## src/rtl/wb_data_stage_if.sv

```systemverilog
// MEM-to-WB bundle: the MEM-stage result and handshake going in, and the
// register-file write port, misalignment flag and retired count coming out.
interface wb_data_stage_if #(
    parameter int DATA_W = 32,
    parameter int RA_W   = 5,
    parameter int CNT_W  = 32,
    parameter int OFF_W  = $clog2(DATA_W/8)
);
    logic              valid_in;
    logic              stall;
    logic              flush;
    logic [5:0]        op;
    logic [OFF_W-1:0]  byte_off;
    logic [DATA_W-1:0] dm_dout;
    logic [DATA_W-1:0] alu_out;
    logic [DATA_W-1:0] pc;
    logic [15:0]       imm;
    logic [RA_W-1:0]   rd_in;
    logic              we_in;
    logic              rf_we;
    logic [RA_W-1:0]   rf_waddr;
    logic [DATA_W-1:0] rf_wdata;
    logic              misalign;
    logic [CNT_W-1:0]  retired;

    modport master (
        output valid_in, stall, flush, op, byte_off, dm_dout, alu_out, pc, imm, rd_in, we_in,
        input  rf_we, rf_waddr, rf_wdata, misalign, retired
    );

    modport slave (
        input  valid_in, stall, flush, op, byte_off, dm_dout, alu_out, pc, imm, rd_in, we_in,
        output rf_we, rf_waddr, rf_wdata, misalign, retired
    );
endinterface

```

## src/rtl/wb_data_stage.sv

```systemverilog
// Registered write-back stage: selects load/link/lui/ALU data, registers the
// register-file write port and counts retired instructions.
module wb_data_stage #(
    parameter int DATA_W = 32,
    parameter int RA_W   = 5,
    parameter int OFF_W  = $clog2(DATA_W/8),
    parameter int CNT_W  = 32
) (
    input  logic           clk,
    input  logic           rst_n,
    wb_data_stage_if.slave bus
);
    localparam int NB = DATA_W / 8;
    localparam int NH = DATA_W / 16;
    localparam int NW = DATA_W / 32;

    localparam logic [5:0] OP_LB  = 6'h20;
    localparam logic [5:0] OP_LH  = 6'h21;
    localparam logic [5:0] OP_LW  = 6'h23;
    localparam logic [5:0] OP_LBU = 6'h24;
    localparam logic [5:0] OP_LHU = 6'h25;
    localparam logic [5:0] OP_JAL = 6'h03;
    localparam logic [5:0] OP_LUI = 6'h0f;

    logic [7:0]  byte_lane [NB];
    logic [15:0] half_lane [NH];
    logic [31:0] word_lane [NW];
    logic [7:0]  byte_sel;
    logic [15:0] half_sel;
    logic [31:0] word_sel;

    // Little-endian lanes: lane k sits at bits [k*width +: width].
    for (genvar gi = 0; gi < NB; gi++) begin : g_byte
        assign byte_lane[gi] = bus.dm_dout[8*gi +: 8];
    end
    for (genvar gi = 0; gi < NH; gi++) begin : g_half
        assign half_lane[gi] = bus.dm_dout[16*gi +: 16];
    end
    for (genvar gi = 0; gi < NW; gi++) begin : g_word
        assign word_lane[gi] = bus.dm_dout[32*gi +: 32];
    end

    assign byte_sel = byte_lane[bus.byte_off];
    assign half_sel = half_lane[bus.byte_off[OFF_W-1:1]];

    if (NW == 1) begin : g_w1
        assign word_sel = word_lane[0];
    end else begin : g_wn
        assign word_sel = word_lane[bus.byte_off[OFF_W-1:2]];
    end

    logic [DATA_W-1:0] sel_data;
    logic              misaligned;

    always_comb begin
        sel_data   = bus.alu_out;
        misaligned = 1'b0;
        case (bus.op)
            OP_LB:  sel_data = DATA_W'($signed(byte_sel));
            OP_LBU: sel_data = DATA_W'(byte_sel);
            OP_LH: begin
                sel_data   = DATA_W'($signed(half_sel));
                misaligned = bus.byte_off[0];
            end
            OP_LHU: begin
                sel_data   = DATA_W'(half_sel);
                misaligned = bus.byte_off[0];
            end
            OP_LW: begin
                sel_data   = DATA_W'($signed(word_sel));
                misaligned = (bus.byte_off[1:0] != 2'b00);
            end
            OP_JAL:  sel_data = bus.pc + DATA_W'(8);
            OP_LUI:  sel_data = DATA_W'($signed({bus.imm, 16'h0000}));
            default: sel_data = bus.alu_out;
        endcase
    end

    logic              rf_we_reg;
    logic [RA_W-1:0]   rf_waddr_reg;
    logic [DATA_W-1:0] rf_wdata_reg;
    logic              misalign_reg;
    logic [CNT_W-1:0]  retired_reg;
    logic              retire;

    assign retire = bus.valid_in & ~bus.flush;

    always_ff @(posedge clk or negedge rst_n) begin
        if (!rst_n) begin
            rf_we_reg    <= 1'b0;
            rf_waddr_reg <= '0;
            rf_wdata_reg <= '0;
            misalign_reg <= 1'b0;
            retired_reg  <= '0;
        end else if (bus.stall) begin
            // Drop the strobe so a held result is never written twice.
            rf_we_reg <= 1'b0;
        end else begin
            rf_waddr_reg <= bus.rd_in;
            rf_wdata_reg <= sel_data;
            rf_we_reg    <= retire & bus.we_in & (bus.rd_in != '0);
            misalign_reg <= retire & misaligned;
            retired_reg  <= retired_reg + CNT_W'(retire);
        end
    end

    assign bus.rf_we    = rf_we_reg;
    assign bus.rf_waddr = rf_waddr_reg;
    assign bus.rf_wdata = rf_wdata_reg;
    assign bus.misalign = misalign_reg;
    assign bus.retired  = retired_reg;
endmodule

```

## src/flat_wrapper.sv

```systemverilog
// flat-port wrapper written by rule: the top's interface ports become plain ports
module wb_data_stage_flat 
#(
    parameter int DATA_W = 32,
    parameter int RA_W   = 5,
    parameter int OFF_W  = $clog2(DATA_W/8),
    parameter int CNT_W  = 32
)
  (clk, rst_n, bus_valid_in, bus_stall, bus_flush, bus_op, bus_byte_off, bus_dm_dout, bus_alu_out, bus_pc, bus_imm, bus_rd_in, bus_we_in, bus_rf_we, bus_rf_waddr, bus_rf_wdata, bus_misalign, bus_retired);
  wb_data_stage_if #(.DATA_W(DATA_W), .RA_W(RA_W), .CNT_W(CNT_W), .OFF_W(OFF_W)) bus_i ();
  input  logic clk;
  input  logic rst_n;
  input wire logic [$bits(bus_i.valid_in)-1:0] bus_valid_in;
  input wire logic [$bits(bus_i.stall)-1:0] bus_stall;
  input wire logic [$bits(bus_i.flush)-1:0] bus_flush;
  input wire logic [$bits(bus_i.op)-1:0] bus_op;
  input wire logic [$bits(bus_i.byte_off)-1:0] bus_byte_off;
  input wire logic [$bits(bus_i.dm_dout)-1:0] bus_dm_dout;
  input wire logic [$bits(bus_i.alu_out)-1:0] bus_alu_out;
  input wire logic [$bits(bus_i.pc)-1:0] bus_pc;
  input wire logic [$bits(bus_i.imm)-1:0] bus_imm;
  input wire logic [$bits(bus_i.rd_in)-1:0] bus_rd_in;
  input wire logic [$bits(bus_i.we_in)-1:0] bus_we_in;
  output wire logic [$bits(bus_i.rf_we)-1:0] bus_rf_we;
  output wire logic [$bits(bus_i.rf_waddr)-1:0] bus_rf_waddr;
  output wire logic [$bits(bus_i.rf_wdata)-1:0] bus_rf_wdata;
  output wire logic [$bits(bus_i.misalign)-1:0] bus_misalign;
  output wire logic [$bits(bus_i.retired)-1:0] bus_retired;
  assign bus_i.valid_in = bus_valid_in;
  assign bus_i.stall = bus_stall;
  assign bus_i.flush = bus_flush;
  assign bus_i.op = bus_op;
  assign bus_i.byte_off = bus_byte_off;
  assign bus_i.dm_dout = bus_dm_dout;
  assign bus_i.alu_out = bus_alu_out;
  assign bus_i.pc = bus_pc;
  assign bus_i.imm = bus_imm;
  assign bus_i.rd_in = bus_rd_in;
  assign bus_i.we_in = bus_we_in;
  assign bus_rf_we = bus_i.rf_we;
  assign bus_rf_waddr = bus_i.rf_waddr;
  assign bus_rf_wdata = bus_i.rf_wdata;
  assign bus_misalign = bus_i.misalign;
  assign bus_retired = bus_i.retired;
  wb_data_stage #(.DATA_W(DATA_W), .RA_W(RA_W), .OFF_W(OFF_W), .CNT_W(CNT_W)) u_core (.clk(clk), .rst_n(rst_n), .bus(bus_i));
endmodule
```

## config.mk

```make
export PLATFORM = ihp-sg13g2
export DESIGN_NAME = wb_data_stage_flat
export DESIGN_NICKNAME = d
export VERILOG_FILES = /design/src/rtl/wb_data_stage_if.sv /design/src/rtl/wb_data_stage.sv /design/src/flat_wrapper.sv
export SDC_FILE = /design/constraint.sdc
export NUM_CORES = 1
export LEC_CHECK = 0
export ABC_AREA = 1
export BUFFER_PORTS_ARGS = -buffer_cell sg13g2_buf_2
export CAP_MARGIN = 20
export CELL_PAD_IN_SITES_DETAIL_PLACEMENT = 1
export CELL_PAD_IN_SITES_GLOBAL_PLACEMENT = 1
export CORE_AREA = 25 25 171 174
export CTS_CLUSTER_SIZE = 5
export DETAILED_ROUTE_END_ITERATION = 10
export DIE_AREA = 0 0 196 199
export PLACE_DENSITY_LB_ADDON = 0.1
export SLEW_MARGIN = 10
export SYNTH_ARGS = -nofsm -noshare
export SYNTH_HDL_FRONTEND = slang
export SYNTH_SLANG_ARGS = --single-unit
```

## constraint.sdc

```tcl
create_clock -name clk -period 2.89 [get_ports clk]
set_clock_uncertainty 0.2 [all_clocks]
set_input_delay 0.289 -clock clk [delete_from_list [all_inputs] [get_ports clk]]
set_output_delay 0.289 -clock clk [all_outputs]
set_load 0.03 [all_outputs]
```

Word level (Yosys, flattened, before mapping) --
Cells that the tools add are included.
Storage, ports and cells: bits in registers 71, input port bits 131, logic and storage cells 35
Operators by class: add/sub/neg operators 2, order comparisons 2, equality and inequality tests 7, muxes and demuxes 9, bitwise logic cells 7, reductions and logical operators 3
Operator list (count):
- 32-bit one-hot mux with 7 select lines | 1
- 16-bit two-way mux | 3
- 32-bit by 1-bit adder with 32-bit output | 1
- 32-bit by 4-bit adder with 32-bit output, second input constant | 1
- 6-bit == test, second input constant | 5
- 8-bit binary-select mux with 2-bit select | 1
- 8-bit two-way mux | 2
- 6-bit by 2-bit == test with 1-bit output, second input constant | 1
- 6-bit by 4-bit == test with 1-bit output, second input constant | 1
- 5-bit nonzero test | 1
- 1-bit bitwise AND | 4
- 3-bit >= comparator, second input constant | 1
- 2-bit inverter with 3-bit output | 1
- 2-bit >= comparator, second input constant | 1
- 1-bit inverter with 2-bit output | 1
- 1-bit one-hot mux with 2 select lines | 1
- 2-bit nonzero test | 1
- 2-bit OR reduction | 1
- 1-bit two-way mux | 1
- 1-bit inverter | 1

Logic depth before layout (Yosys ltp) --
Gate-level depths: netlist (run 1).
depth after elaboration 5, depth in mapped cells 17, depth with buffers taken out 17

Worst setup path after synthesis (run 1) --
No wires, ideal clock.
kind input-to-reg, from in bus_pc[5], to reg u_core.rf_wdata_reg[29], in the netlist u_core.bus.rf_wdata[29], library setup time 0.121 ns, arrival 1.991 ns, required time 2.569 ns, path slack 0.578 ns, stages 12, cell sequence nand3_1 nor3_2 nand4_1 nor3_2 nand4_1 nor3_2 nand4_1 nor3_2 nand3_1 nand2b_1 nand3_1 a21oi_2
Between the ends: longest elaborated chain between the ends 2
Ends and longest elaborated chain:
- start, declared | RTL line flat_wrapper.sv:20 | input wire logic [$bits(bus_i.pc)-1:0] bus_pc;
- 32-bit by 4-bit adder with 32-bit output | RTL line wb_data_stage.sv:73 | OP_JAL: sel_data = bus.pc + DATA_W'(8);
- 32-bit one-hot mux with 7 select lines | RTL line wb_data_stage.sv:58 | case (bus.op)
- end signal, assigned | RTL line wb_data_stage.sv:100 | rf_wdata_reg <= sel_data;
- end, declared | RTL line wb_data_stage.sv:81 | logic [DATA_W-1:0] rf_wdata_reg;
Every way passes these cells. A chain may end at the register's enable or synchronous reset.

Worst setup path after layout (run 1) --
from reg u_core.retired_reg[6], in the netlist u_core.bus.retired[6], to reg u_core.retired_reg[30], in the netlist u_core.bus.retired[30]
Between the ends: longest elaborated chain between the ends 1
Ends and longest elaborated chain:
- start, declared | RTL line wb_data_stage.sv:83 | logic [CNT_W-1:0] retired_reg;
- start signal, assigned | RTL line wb_data_stage.sv:103 | retired_reg <= retired_reg + CNT_W'(retire);
- 32-bit by 1-bit adder with 32-bit output | RTL line wb_data_stage.sv:103
Every way passes these cells.

==> run summary, run 1 <==
The run finished, with violations left. The final reports fail on fanout limit. The first-pass GRT wire length is slightly below 40000 µm. For this run the aggregate overflow at the end of global routing stands at 0. The cell count after synthesis came out at between 500 and 600. Setup repair after global routing left no endpoint under its margin. The number of vias per cell is between 5 and 6. Once layout is complete, the cells apart from fillers number 792. The clock-pin slew reported for the worst setup and hold paths after clock tree synthesis came out at 0.03 ns. The total global routing track utilization came out at a little under a tenth. Relative to the synthesized area, the layout overhead comes to 38.92%. The number of buffers on the longest clock path is 2. The average detailed-routed wire length per instance is 34.22 µm. The total count of hold-check failures in the final report came out at 0. The chip width is between 150 and 200 µm. The required time at the endpoint of the critical path came out at between 2 and 3 ns. The CTS tree is built. The worst hold slack across all endpoints is 0.001894 ns. The worst setup path is captured at a flop. The post-route minimum period is roughly 2.5 ns. The number of tap instances is 0.

In this run, synthesis produced a sequential element count of 71. The antenna diode instance count is 0. The initial antenna violation count is 0. The critical path starts at u_core.bus.retired[6]. The number of nets in the synthesized netlist came out at around 660. The synthesized-area fraction occupied by xor and xnor cells is under 10%.

Headroom to the max-slew limit came out at 87.63%. The placeable core area came out at 0.02144 mm². The last weighted congestion value of the routability-driven placer is between 0.5 and 0.6.

The number of filler cells placed in the layout is around 1500. The count of final max-slew check failures came out at 0. The sequential element share of the synthesized area is 45.15%.

The layout net count is around 900. Multiplexer cells account for under 10% of the synthesized area. The post-route netlist has 28.66% of its cells at a drive strength greater than 1. The post-route total power is just over 3000 µW. The number of library cell types mapped by synthesis is 25.

The count of placed standard cells including taps is 752. The critical path startpoint category is a flop. After synthesis, the largest family of logic cells by area is simple AND/OR/NAND/NOR gates. The routed layout has between 4000 and 5000 vias.

In this run the register-to-register setup slack is roughly 0.41 ns. The number of levels in the clock H-tree is 4. Of all nets on the critical path, the largest fanout is 3.

The number of synthesis warnings is 1. The peak supply drop is 0.01070 V. In this run, the number of DRC markers left after iteration 0 of detailed routing was approximately 300. The count of standard-cell rows came out at 39. The aggregate negative setup slack came out at 0 ns. At the pin with the least slew margin, the transition time is 0.3102 ns. The launch instance of the worst register-to-register path is u_core.bus.retired[6]. The top-level port count is just over 200. The height of the die came out at approximately 200 µm.

The highest achievable clock rate is 403.7 MHz. In this run the worst hold path is classified as in2reg. The number of sinks handled by clock tree synthesis came out at between 70 and 80.

The detailed-router iteration count before antenna repair is 4. The synthesized netlist devotes between 20% and 30% of its cell area to simple gates. Across the run, the number of max-cap violations was 0.

The reg-to-reg critical path endpoint is u_core.bus.retired[30]. The length in cells of the worst reg-to-reg path came out at 16. The number of global-route vias before repair is 4961. The final critical path takes up between 80% and 90% of the cycle. The average size of a mapped cell is ~15 µm². The critical path in this run is classified as reg2reg. The tree is rooted in a buf_8. The final setup violation count is 0. After detailed routing, the number of remaining DRC violations is 0. The area of the die came out at just under 0.04 mm². At the later pin of the worst-skew pair, clock insertion delay measures 0.30 ns. The critical path ends at u_core.bus.retired[30]. The post-detailed-placement half-perimeter wirelength is around 22000 µm. The starting utilization of the core area is ~36%. The synthesized netlist devotes between 10% and 20% of its cell area to compound gates. The final wirelength came out at 27100 µm. The final instance area is between 0.01 and 0.015 mm². The synthesized area came out at ~0.0077 mm².

The largest net degree at the start of global routing is 17. The critical path arrival is 2.45 ns. The TritonCTS buffer count is 17. In this run the static leakage power is between 0.6 and 0.7 µW.

The instance area at placement is just under 0.01 mm². The combined flip-flop and latch cell area is approximately 0.0035 mm². The number of max-fanout violations in the final report came out at 1. The count of input and output buffers came out at ~200. The power density relative to cell area came out at approximately 290 mW/mm². Once detail routing completed, the nets flagged for antenna violations numbered 0.

The area of combinational cells with multiple inputs came out at approximately 0.0037 mm².
report_power, final:
group / internal, µW / switching [µW]
Sequential: 1420 / 41.3
Clock: 837 / 368
Combinational: 175 / 257
Total: 2440 / 667
cells in the mapped netlist:
cell      number  area, µm²
nor4_1         3      32.66
nand2_1       71      515.3
nor2b_1        8      72.58
buf_1         17      123.4
and3_1        17      215.9
xnor2_1       24      348.4
mux2_1        11      199.6
a21o_1         2      25.40
a221oi_1       9      130.6
a22oi_1       50      542.4
buf_4          1      14.52
o21ai_1       15      136.1
xor2_1         8      116.1
dfrbpq_1      71       3478
a21oi_1       25      226.8
nand3b_1       1      12.70
nand3_1       37      335.7
a21oi_2        2      29.03
nor3_1        13      117.9
nor3_2         4      65.32
inv_1         81      440.9
nand4_1       12      130.6
and2_1         3      27.22
nor2_1        28      203.2
nand2b_1      18      163.3
area by class of cell:
type,instances,area share (%)
Inverter,81,4.119
Timing Repair Buffer,253,21.78
Multi-Input combinational cell,361,34.15
Clock inverter,9,0.4576
Sequential cell,71,32.49
Clock buffer,17,7.000
cells in the final DEF, fill, tap and decap left out:
cell type / Yosys / final
buf_2: 0 / 203
inv_1: 81 / 90
nand2_1: 71 / 71
dfrbpq_1: 71 / 71
a22oi_1: 50 / 50
nand3_1: 37 / 37
buf_1: 17 / 36
nor2_1: 28 / 28
a21oi_1: 25 / 25
xnor2_1: 24 / 24
nand2b_1: 18 / 18
and3_1: 17 / 17
buf_16: 0 / 16
o21ai_1: 15 / 15
dlygate4sd3_1: 0 / 14
nand4_1: 12 / 12
nor3_1: 13 / 12
mux2_1: 11 / 11
a221oi_1: 9 / 9
nor2b_1: 8 / 8
xor2_1: 8 / 8
nor3_2: 4 / 5
nor4_1: 3 / 3
and2_1: 3 / 3
a21o_1: 2 / 2
a21oi_2: 2 / 2
nand3b_1: 1 / 1
buf_8: 0 / 1
per-layer routing:
layer / part of all wire, % / global-route usage, % / wire length (µm)
Metal2: 57 / 24.02 / 15450
Metal3: 41 / 13.53 / 11240
Metal4: 1.5 / 0.2063 / 411
Metal5: 0 / 0 / 0
critical path, stage by stage, from the launching register on:
cell and delay [ns]:
dfrbpq_1 0.20, inv_1 0.07, nor4_1 0.22, nand4_1 0.20, nor3_2 0.16, nand2_1 0.11, nor2b_1 0.12, nand2_1 0.12
nor2b_1 0.15, nand2_1 0.11, inv_1 0.06, nand2_1 0.08, nor2b_1 0.12, nand2_1 0.10, nor2b_1 0.11, nand3_1 0.11
xnor2_1 0.11
how the worst min path moves through the flow:
| stage | startpoint | end | slack [ns] | cells past startpoint |
|---|---|---|---|---|
| after floorplan | u_core.bus.retired[31] | u_core.bus.retired[31] | 0.15 | 1 |
| after global placement | u_core.bus.retired[31] | u_core.bus.retired[31] | 0.08 | 1 |
| after detailed placement | u_core.bus.retired[31] | u_core.bus.retired[31] | 0.07 | 1 |
| after CTS | bus_dm_dout[4] | u_core.bus.rf_wdata[4] | 0.0001 | 3 |
| after global routing | bus_alu_out[2] | u_core.bus.rf_wdata[2] | 0.003 | 3 |
| final | bus_alu_out[2] | u_core.bus.rf_wdata[2] | 0.002 | 3 |
logic make-up after synthesis:
| logic type | Yosys count |
|---|---|
| AOI/OAI and AO/OA | 103 |
| and+or+nand+nor | 215 |
| DFF | 71 |
| buffers and inverters | 99 |
| xor gates and xnor gates | 32 |
| muxes | 11 |
stage by stage:
step	util (%)	setup slack, ns
finish	49.93	0.4131
global route	49.93	0.03545
CTS	49.44	0.3133
detailed placement	45.10	0.2229
global placement	45.10	0.3418
floorplan	-	0.5776
what timing repair did:
action,CTS,global route
hold endpoints to repair,7,4
setup buffers,0,0
endpoints found under the setup margin,0,1
hold buffers,8,6
gates resized for setup,0,1
No activity file was read; power rests on OpenSTA's default activity.
==> run 2: changes to the inputs <==
--- a/config.mk
+++ b/config.mk
@@ -11,6 +11,7 @@
 export CELL_PAD_IN_SITES_DETAIL_PLACEMENT = 1
 export CELL_PAD_IN_SITES_GLOBAL_PLACEMENT = 1
 export CORE_AREA = 25 25 171 174
+export CTS_BUF_LIST = sg13g2_buf_16
 export CTS_CLUSTER_SIZE = 5
 export DETAILED_ROUTE_END_ITERATION = 10
 export DIE_AREA = 0 0 196 199
==> constraint.sdc (replaced) <==
create_clock -name clk -period 2.89 [get_ports clk]
set_clock_uncertainty 0.2 [all_clocks]
set_input_delay 0.1445 -clock clk [delete_from_list [all_inputs] [get_ports clk]]
set_output_delay 0.1445 -clock clk [all_outputs]
set_load 0.03 [all_outputs]
==> run 2 against run 1 <==
The flow still finishes with violations (fanout limit). Global-route usage grew 0.18 points. Design area grew 3.5%. Register-to-register slack worse by 0.07 ns. Count of clock-buffer cells in the layout did not move. Worst setup slack lost 0.069 ns. Combinational power rose by 5.5%. Critical path type unchanged.
==> run summary, run 2 (synthesized netlist as in run 1, its figures left out) <==
The critical path is of the reg2reg type. The layout net count came to 938 (+2.4%). The number of tap instances is 0 (unchanged). The library cells used most frequently in the layout, excluding fill and tap cells, are buf_2, inv_1, nand2_1, dfrbpq_1, a22oi_1. The overall via count from detail_route is 4772 (+3.0%).

Among all stages on the critical path, the largest delay is contributed by nor3_1. The post-route total power came out at 3157 µW (+1.7%). The worst register-to-register path begins at u_core.bus.retired[6]. TritonCTS built the clock tree. The global route total overflow is 0 (unchanged).

The critical path arrival came out at 2.43 ns (-0.02 ns). The post-route DRC violation count came out at 0 (unchanged). The number of buffers on the longest clock path is 2 (unchanged). The aggregate negative setup slack came out at 0 ns (unchanged). The final wirelength came out at 27490 µm (+1.4%). The length in cells of the worst reg-to-reg path came out at 16 (unchanged). The starting utilization of the core area came out at 35.94% (unchanged). The buffer and inverter count on the worst path came to 2 (unchanged). Setup repair after global routing left no endpoint under its margin. The total count of hold-check failures in the final report is 0 (unchanged).

The DRC marker count from the first detailed-route iteration came out at 251 (-16%). The count of input and output buffers is 201 (unchanged). The number of sinks handled by clock tree synthesis came out at 71 (unchanged). The first-pass GRT wire length is 39860 µm (+2.8%). The number of filler cells placed in the layout is 1527 (+0.066%).

The setup slack of the most critical reg-to-reg path came to 0.34 ns (-0.07 ns). The period utilization came to 88.09% (+2.4 points). The endpoint identified for the worst register-to-register timing path is u_core.bus.retired[30].

The number of levels in the clock H-tree is 4 (unchanged). The largest net degree at the start of global routing is 17 (unchanged). The post-detailed-placement half-perimeter wirelength is 22200 µm (-0.57%). The top-level port count came out at 202 (unchanged).

The final reports fail on fanout limit. The initial antenna violation count came to 0 (unchanged). The last weighted congestion value of the routability-driven placer was 0.5879 (-0.24%).

The highest achievable clock rate was 392.8 MHz (-2.7%). The area of the die came out at 0.03900 mm² (unchanged). The total global routing track utilization came out at 9.301% (+0.18 points). The signal on the critical path passes through inv_1 -> nor4_1 -> nand4_1 -> nor3_1 -> nand2_1 -> nor2b_1 -> nand2_1 -> nor2b_1 -> nand2_1 -> inv_1 -> nand2_1 -> nor2b_1 -> nand2_1 -> nor2b_1 -> nand3_1 -> xnor2_1. The placeable core area is 0.02144 mm² (unchanged). The required time at the endpoint of the critical path is 2.78 ns (-0.08 ns).

The worst hold path belongs to the class in2reg. The power density relative to cell area came out at 285.0 mW/mm² (-1.7%). The transition time of the tightest slew-check pin is 0.3233 ns (+0.01314 ns). The flow ran to the end, but the final reports show violations. STA classifies the critical path startpoint as a flop. The number of global-route vias before repair was 5199 (+4.8%).

The maximum fanout count along the critical path came to 3 (unchanged). The longest individual stage delay on the worst path came out at 0.24 ns (+0.02 ns). The clock insertion delay at the later pin of the skew report came out at 0.21 ns (-0.09 ns).

The post-route minimum period was 2.546 ns (+0.06891 ns). The detailed-router iteration count before antenna repair came to 4 (unchanged). The TritonCTS buffer count came out at 17 (unchanged). The clock-pin slew reported for the worst setup and hold paths after clock tree synthesis is 0.03 ns (about the same). In this design, the largest share of critical-path delay is due to simple AND/OR/NAND/NOR gates. The instance count along the most critical hold path came to 4 (+1). The number of vias per cell is 5.862 (+0.24%).

The average detailed-routed wire length per instance came out at 33.77 µm (-1.3%). The count of final max-slew check failures is 0 (unchanged). The number of violations of the max-capacitance limit is 0 (unchanged). Among the stages of the critical path, the cell type that occurs most often is nand2_1. The count of standard-cell rows is 39 (unchanged). The antenna diode instance count came to 0 (unchanged). In this run the most critical hold path is launched from bus_pc[28]. The standby leakage power is 0.6434 µW (-3.0%). The worst hold path terminates at u_core.bus.rf_wdata[28]. The remaining antenna violation count after routing came to 0 (unchanged). The chip width is 196 µm (unchanged). The post-CTS setup repair buffer count came out at 0 (unchanged). The peak supply drop was 0.004935 V (-54%). The remaining max-slew budget at the tightest pin is 87.11% (-0.52 points). The final setup violation count came to 0 (unchanged). The height of the die came out at 199 µm (unchanged). The number of max-fanout violations in the final report was 1 (unchanged).

The library cell used most frequently in the layout, excluding fill and tap cells, is buf_2. Compared with the post-synthesis result, the final layout area differs by 43.73%. Clock tree synthesis selected as its root buffer the cell buf_16. The fraction of final layout cells with drive strength greater than 1 came out at 27.52% (-1.1 points). The worst setup path is captured at a flop.
==> run 2: worst max path at each step <==
stage | startpoint | end | slack, ns | cells after the start
2_1_floorplan | u_core.bus.retired[0] | u_core.bus.retired[30] | 0.68 | 17
3_3_place_gp | bus_pc[4] | u_core.bus.rf_wdata[31] | 0.31 | 13
3_5_place_dp | bus_pc[4] | u_core.bus.rf_wdata[29] | 0.15 | 13
4_1_cts | u_core.bus.retired[6] | u_core.bus.retired[30] | 0.34 | 16
5_1_grt | u_core.bus.retired[6] | u_core.bus.retired[30] | 0.008 | 16
6_report | u_core.bus.retired[6] | u_core.bus.retired[30] | 0.34 | 16
==> run 2: cell type report <==
class / instances / area (µm²) / area share [%]
flip-flops and latches: 71 / 3478 / 31.41
repair buffers: 275 / 2687 / 24.26
inverters: 81 / 440.9 / 3.981
clock buffers: 17 / 771.1 / 6.963
multi-input cells: 361 / 3649 / 32.95
clock inverters: 9 / 48.99 / 0.4423
==> run 2: repair_timing <==
item | in CTS | in global routing
resized for setup | 0 | 0
hold buffers | 36 | 0
endpoints found under the hold margin | 29 | 0
==> run 2: layer usage <==
metal	up-vias	wire (µm)	track usage [%]
Metal3	94	11610	14.07
Metal1	2427	-	-
Metal5	-	0	0
Metal4	0	1096	0.3438
Metal2	2251	14780	24.01
==> run 2: metrics by stage <==
step                cells  hold slack [ns]  utilization [%]  area [µm²]  setup slack (ns)
floorplan             531          0.03006                -        7706            0.6825
global placement      752          0.07210            45.09        9667            0.3103
detailed placement    752          0.07319            45.09        9667            0.1473
CTS                   814         0.001265            51.65       11080            0.3351
global route          814         0.009636            51.65       11080          0.008159
finish                814          0.01570            51.65       11080            0.3442
==> run 2: worst register-to-register path, stage delays in order, from the launching register on <==
cell and delay (ns):
dfrbpq_1 0.19, inv_1 0.06, nor4_1 0.21, nand4_1 0.19
nor3_1 0.24, nand2_1 0.13, nor2b_1 0.13, nand2_1 0.11
nor2b_1 0.14, nand2_1 0.11, inv_1 0.06, nand2_1 0.08
nor2b_1 0.11, nand2_1 0.11, nor2b_1 0.12, nand3_1 0.11
xnor2_1 0.11
==> run 2: report_power, final <==
part,internal (µW),switching (µW)
logic,194,263
registers,1430,40.8
clock network,857,375
total,2480,679
==> run 3: changes to the inputs <==
--- a/config.mk
+++ b/config.mk
@@ -8,14 +8,11 @@
 export ABC_AREA = 1
 export BUFFER_PORTS_ARGS = -buffer_cell sg13g2_buf_2
 export CAP_MARGIN = 20
-export CELL_PAD_IN_SITES_DETAIL_PLACEMENT = 1
-export CELL_PAD_IN_SITES_GLOBAL_PLACEMENT = 1
-export CORE_AREA = 25 25 171 174
+export CORE_AREA = 25 25 157 160
 export CTS_BUF_LIST = sg13g2_buf_16
-export CTS_CLUSTER_SIZE = 5
 export DETAILED_ROUTE_END_ITERATION = 10
-export DIE_AREA = 0 0 196 199
-export PLACE_DENSITY_LB_ADDON = 0.1
+export DIE_AREA = 0 0 182 185
+export PLACE_DENSITY = 0.75
 export SLEW_MARGIN = 10
 export SYNTH_ARGS = -nofsm -noshare
 export SYNTH_HDL_FRONTEND = slang
==> run 3 against run 2 <==
The flow still finishes with violations (fanout limit). Sequential share of layout area shrank 0.14 points. Cell count grew 0.25%. Routed wire length shrank 9.1%.
==> run summary, run 3 (synthesized netlist as in run 1, its figures left out) <==
The cell seen most often among critical-path stages is nor3_2. The first-pass GRT wire length is 36170 µm (-9.3%). The highest achievable clock rate is 401.5 MHz (+2.2%). The critical path goes through buf_2 -> nand3_1 -> nor3_2 -> nand4_1 -> nor3_2 -> nand4_1 -> nor3_2 -> nand4_1 -> nor3_2 -> nand3_1 -> nand2b_1 -> nand3_1 -> a21oi_2. The TritonCTS buffer count came out at 17 (unchanged). The setup slack of the most critical reg-to-reg path is 0.45 ns (+0.11 ns). The number of sinks handled by clock tree synthesis came out at 71 (unchanged). The fraction of final layout cells with drive strength greater than 1 came out at 27.45% (-0.067 points). The launch instance of the worst register-to-register path is u_core.bus.retired[6].

The critical path is of the in2reg type. The period utilization is 86.18% (-1.9 points). Grouping stages by cell kind, the critical path spends the most delay in simple AND/OR/NAND/NOR gates.

The post-CTS setup repair buffer count is 0 (unchanged). The peak supply drop came out at 0.005143 V (+4.2%). The power density relative to cell area is 281.8 mW/mm² (-1.1%). The worst setup path is captured at a flop. The number of tap instances was 0 (unchanged). The transition time of the tightest slew-check pin was 0.2999 ns (-0.02346 ns). The post-route DRC violation count came to 0 (unchanged). The sequential group share of total power is 46.8% (+0.3 points). The count of standard-cell rows is 35 (-10%).

TritonCTS built the clock tree. The proportion of power drawn by combinational gates came to 14.6% (about the same). The internal power is 2482 µW (+0.20%). The length in cells of the worst reg-to-reg path is 16 (unchanged). The layout net count came out at 940 (+0.21%). The placeable core area came out at 0.01740 mm² (-19%). The remaining antenna violation count after routing is 0 (unchanged).

The last weighted congestion value of the routability-driven placer was 0.5924 (+0.77%). The non-filler instance count after layout was 816 (+0.25%). The buffer and inverter count on the worst path is 1 (-1). The count of final max-slew check failures is 0 (unchanged).

The final setup violation count came out at 0 (unchanged). The number of levels in the clock H-tree is 4 (unchanged). The area growth from synthesis to layout is 44.38%.

The number of max-fanout violations in the final report is 1 (unchanged). The aggregate negative setup slack came out at 0 ns (unchanged). The starting utilization of the core area is 44.29% (+8.3 points).

The startpoint of the most critical hold path is bus_alu_out[11]. The switching power as a share of total power came out at 20.82% (-0.68 points). The longest individual stage delay on the worst path is 0.29 ns (+0.05 ns). In the layout the commonest cells are buf_2, inv_1, nand2_1, dfrbpq_1, a22oi_1. The number of global-route vias before repair is 4967 (-4.5%). The post-detailed-placement half-perimeter wirelength came to 20270 µm (-8.7%). The library cell used most frequently in the layout, excluding fill and tap cells, is buf_2. The routed length on Metal4 was 1302 µm (+19%). The total count of hold-check failures in the final report is 0 (unchanged). The number of vias per cell came to 5.901 (+0.65%). The area of the die is 0.03367 mm² (-14%).

STA classifies the critical path startpoint as an input pin. The height of the die is 185 µm (-7.0%). The remaining max-slew budget at the tightest pin came out at 88.04% (+0.94 points). The launching instance or port of the critical path is bus_pc[4]. The initial antenna violation count is 0 (unchanged). The clock network fraction of design power is 38.6% (-0.5 points).

The maximum fanout count along the critical path came to 6 (+3). The detailed-router iteration count before antenna repair is 4 (unchanged). The run finished, with violations left. The required time at the endpoint of the critical path came to 2.78 ns (about the same). The chip width came out at 182 µm (-7.1%). The antenna diode instance count is 0 (unchanged). The standby leakage power is 0.4838 µW (-25%).

The type of the most critical hold path is in2reg. The largest net degree at the start of global routing came to 17 (unchanged). Setup repair after global routing left no endpoint under its margin. The tree is rooted in a buf_16. The reg-to-reg critical path endpoint is u_core.bus.retired[30]. The count of input and output buffers came out at 201 (unchanged).

The global route total overflow came out at 0 (unchanged). The number of stages on the worst setup path came to 13 (-3). The wire length on Metal3 is 11030 µm (-5.0%). The number of buffers on the longest clock path came out at 2 (unchanged).

For this design, the slowest cell found on the critical path is nand4_1. The checks that failed: fanout limit. The critical path arrival was 2.38 ns (-0.05 ns). The clock-pin slew reported for the worst setup and hold paths after clock tree synthesis is 0.02 ns (about the same). The DRC marker count from the first detailed-route iteration is 426 (+70%). The top-level port count is 202 (unchanged). The final wirelength came out at 24990 µm (-9.1%). The average detailed-routed wire length per instance is 30.62 µm (-9.3%). The post-route Metal2 wirelength was 12660 µm (-14%). The overall via count from detail_route is 4815 (+0.90%). The total global routing track utilization is 9.734% (+0.43 points).

The number of violations of the max-capacitance limit came to 0 (unchanged). The total net switching power is 652.9 µW (-3.8%). The clock insertion delay at the later pin of the skew report is 0.21 ns (about the same). The post-route minimum period is 2.490 ns (-0.05536 ns). The post-route total power came out at 3136 µW (-0.67%). In this run the worst setup path terminates at u_core.bus.rf_wdata[31]. The count of placed standard cells including taps came to 750 (-0.27%).
run 3: metrics by stage:
stage               utilization (%)  hold WS [ns]  instance area (µm²)  setup slack, ns
finish                        63.94       0.01417                11130           0.3995
global route                  63.94       0.01861                11130           0.1071
CTS                           63.94     0.0001885                11130           0.4421
detailed placement            55.47       0.07572                 9653           0.2236
global placement              55.47       0.06970                 9653           0.4117
floorplan                         -       0.03006                 7706           0.6825
run 3: power by group through the flow:
stage / clock network (µW) / logic (µW) / registers (µW)
2_1_floorplan: 0 / 122 / 1560
3_3_place_gp: 0 / 407 / 1470
3_5_place_dp: 0 / 415 / 1480
4_1_cts: 1220 / 457 / 1470
5_1_grt: 1260 / 492 / 1480
6_report: 1210 / 456 / 1470
run 3: final cells by class:
cell class | instances | area, µm²
clock buffers | 17 | 771.1
clock inverters | 9 | 48.99
multi-input cells | 361 | 3649
flip-flops and latches | 71 | 3478
fillers | 876 | 6274
inverters | 81 | 440.9
repair buffers | 277 | 2738
run 3: what timing repair did:
action,in CTS,in global routing
resized for setup,0,0
hold buffers,40,0
endpoints found under the hold margin,26,0
run 3: worst register-to-register path: cells and delay by family (launching register included):
kind	cells	stage delay, ns
XOR/XNOR	1	0.11
buffers and inverters	2	0.13
flip-flops	1	0.20
AND/OR/NAND/NOR	13	1.66
run 3: worst min-delay path by stage:
| stage | endpoint | slack (ns) | cells past startpoint |
|---|---|---|---|
| floorplan | u_core.bus.rf_we | 0.03 | 2 |
| global placement | u_core.bus.retired[31] | 0.07 | 1 |
| detailed placement | u_core.bus.retired[31] | 0.08 | 1 |
| CTS | u_core.bus.rf_wdata[23] | 0.0002 | 4 |
| global route | u_core.bus.rf_wdata[31] | 0.02 | 4 |
| finish | u_core.bus.rf_wdata[11] | 0.01 | 3 |
run 3: routing by layer:
| metal | GRT usage, % | part of all wire, % |
|---|---|---|
| Metal2 | 24.55 | 51 |
| Metal3 | 15.14 | 44 |
| Metal4 | 0.4453 | 5.2 |
| Metal5 | 0 | 0 |
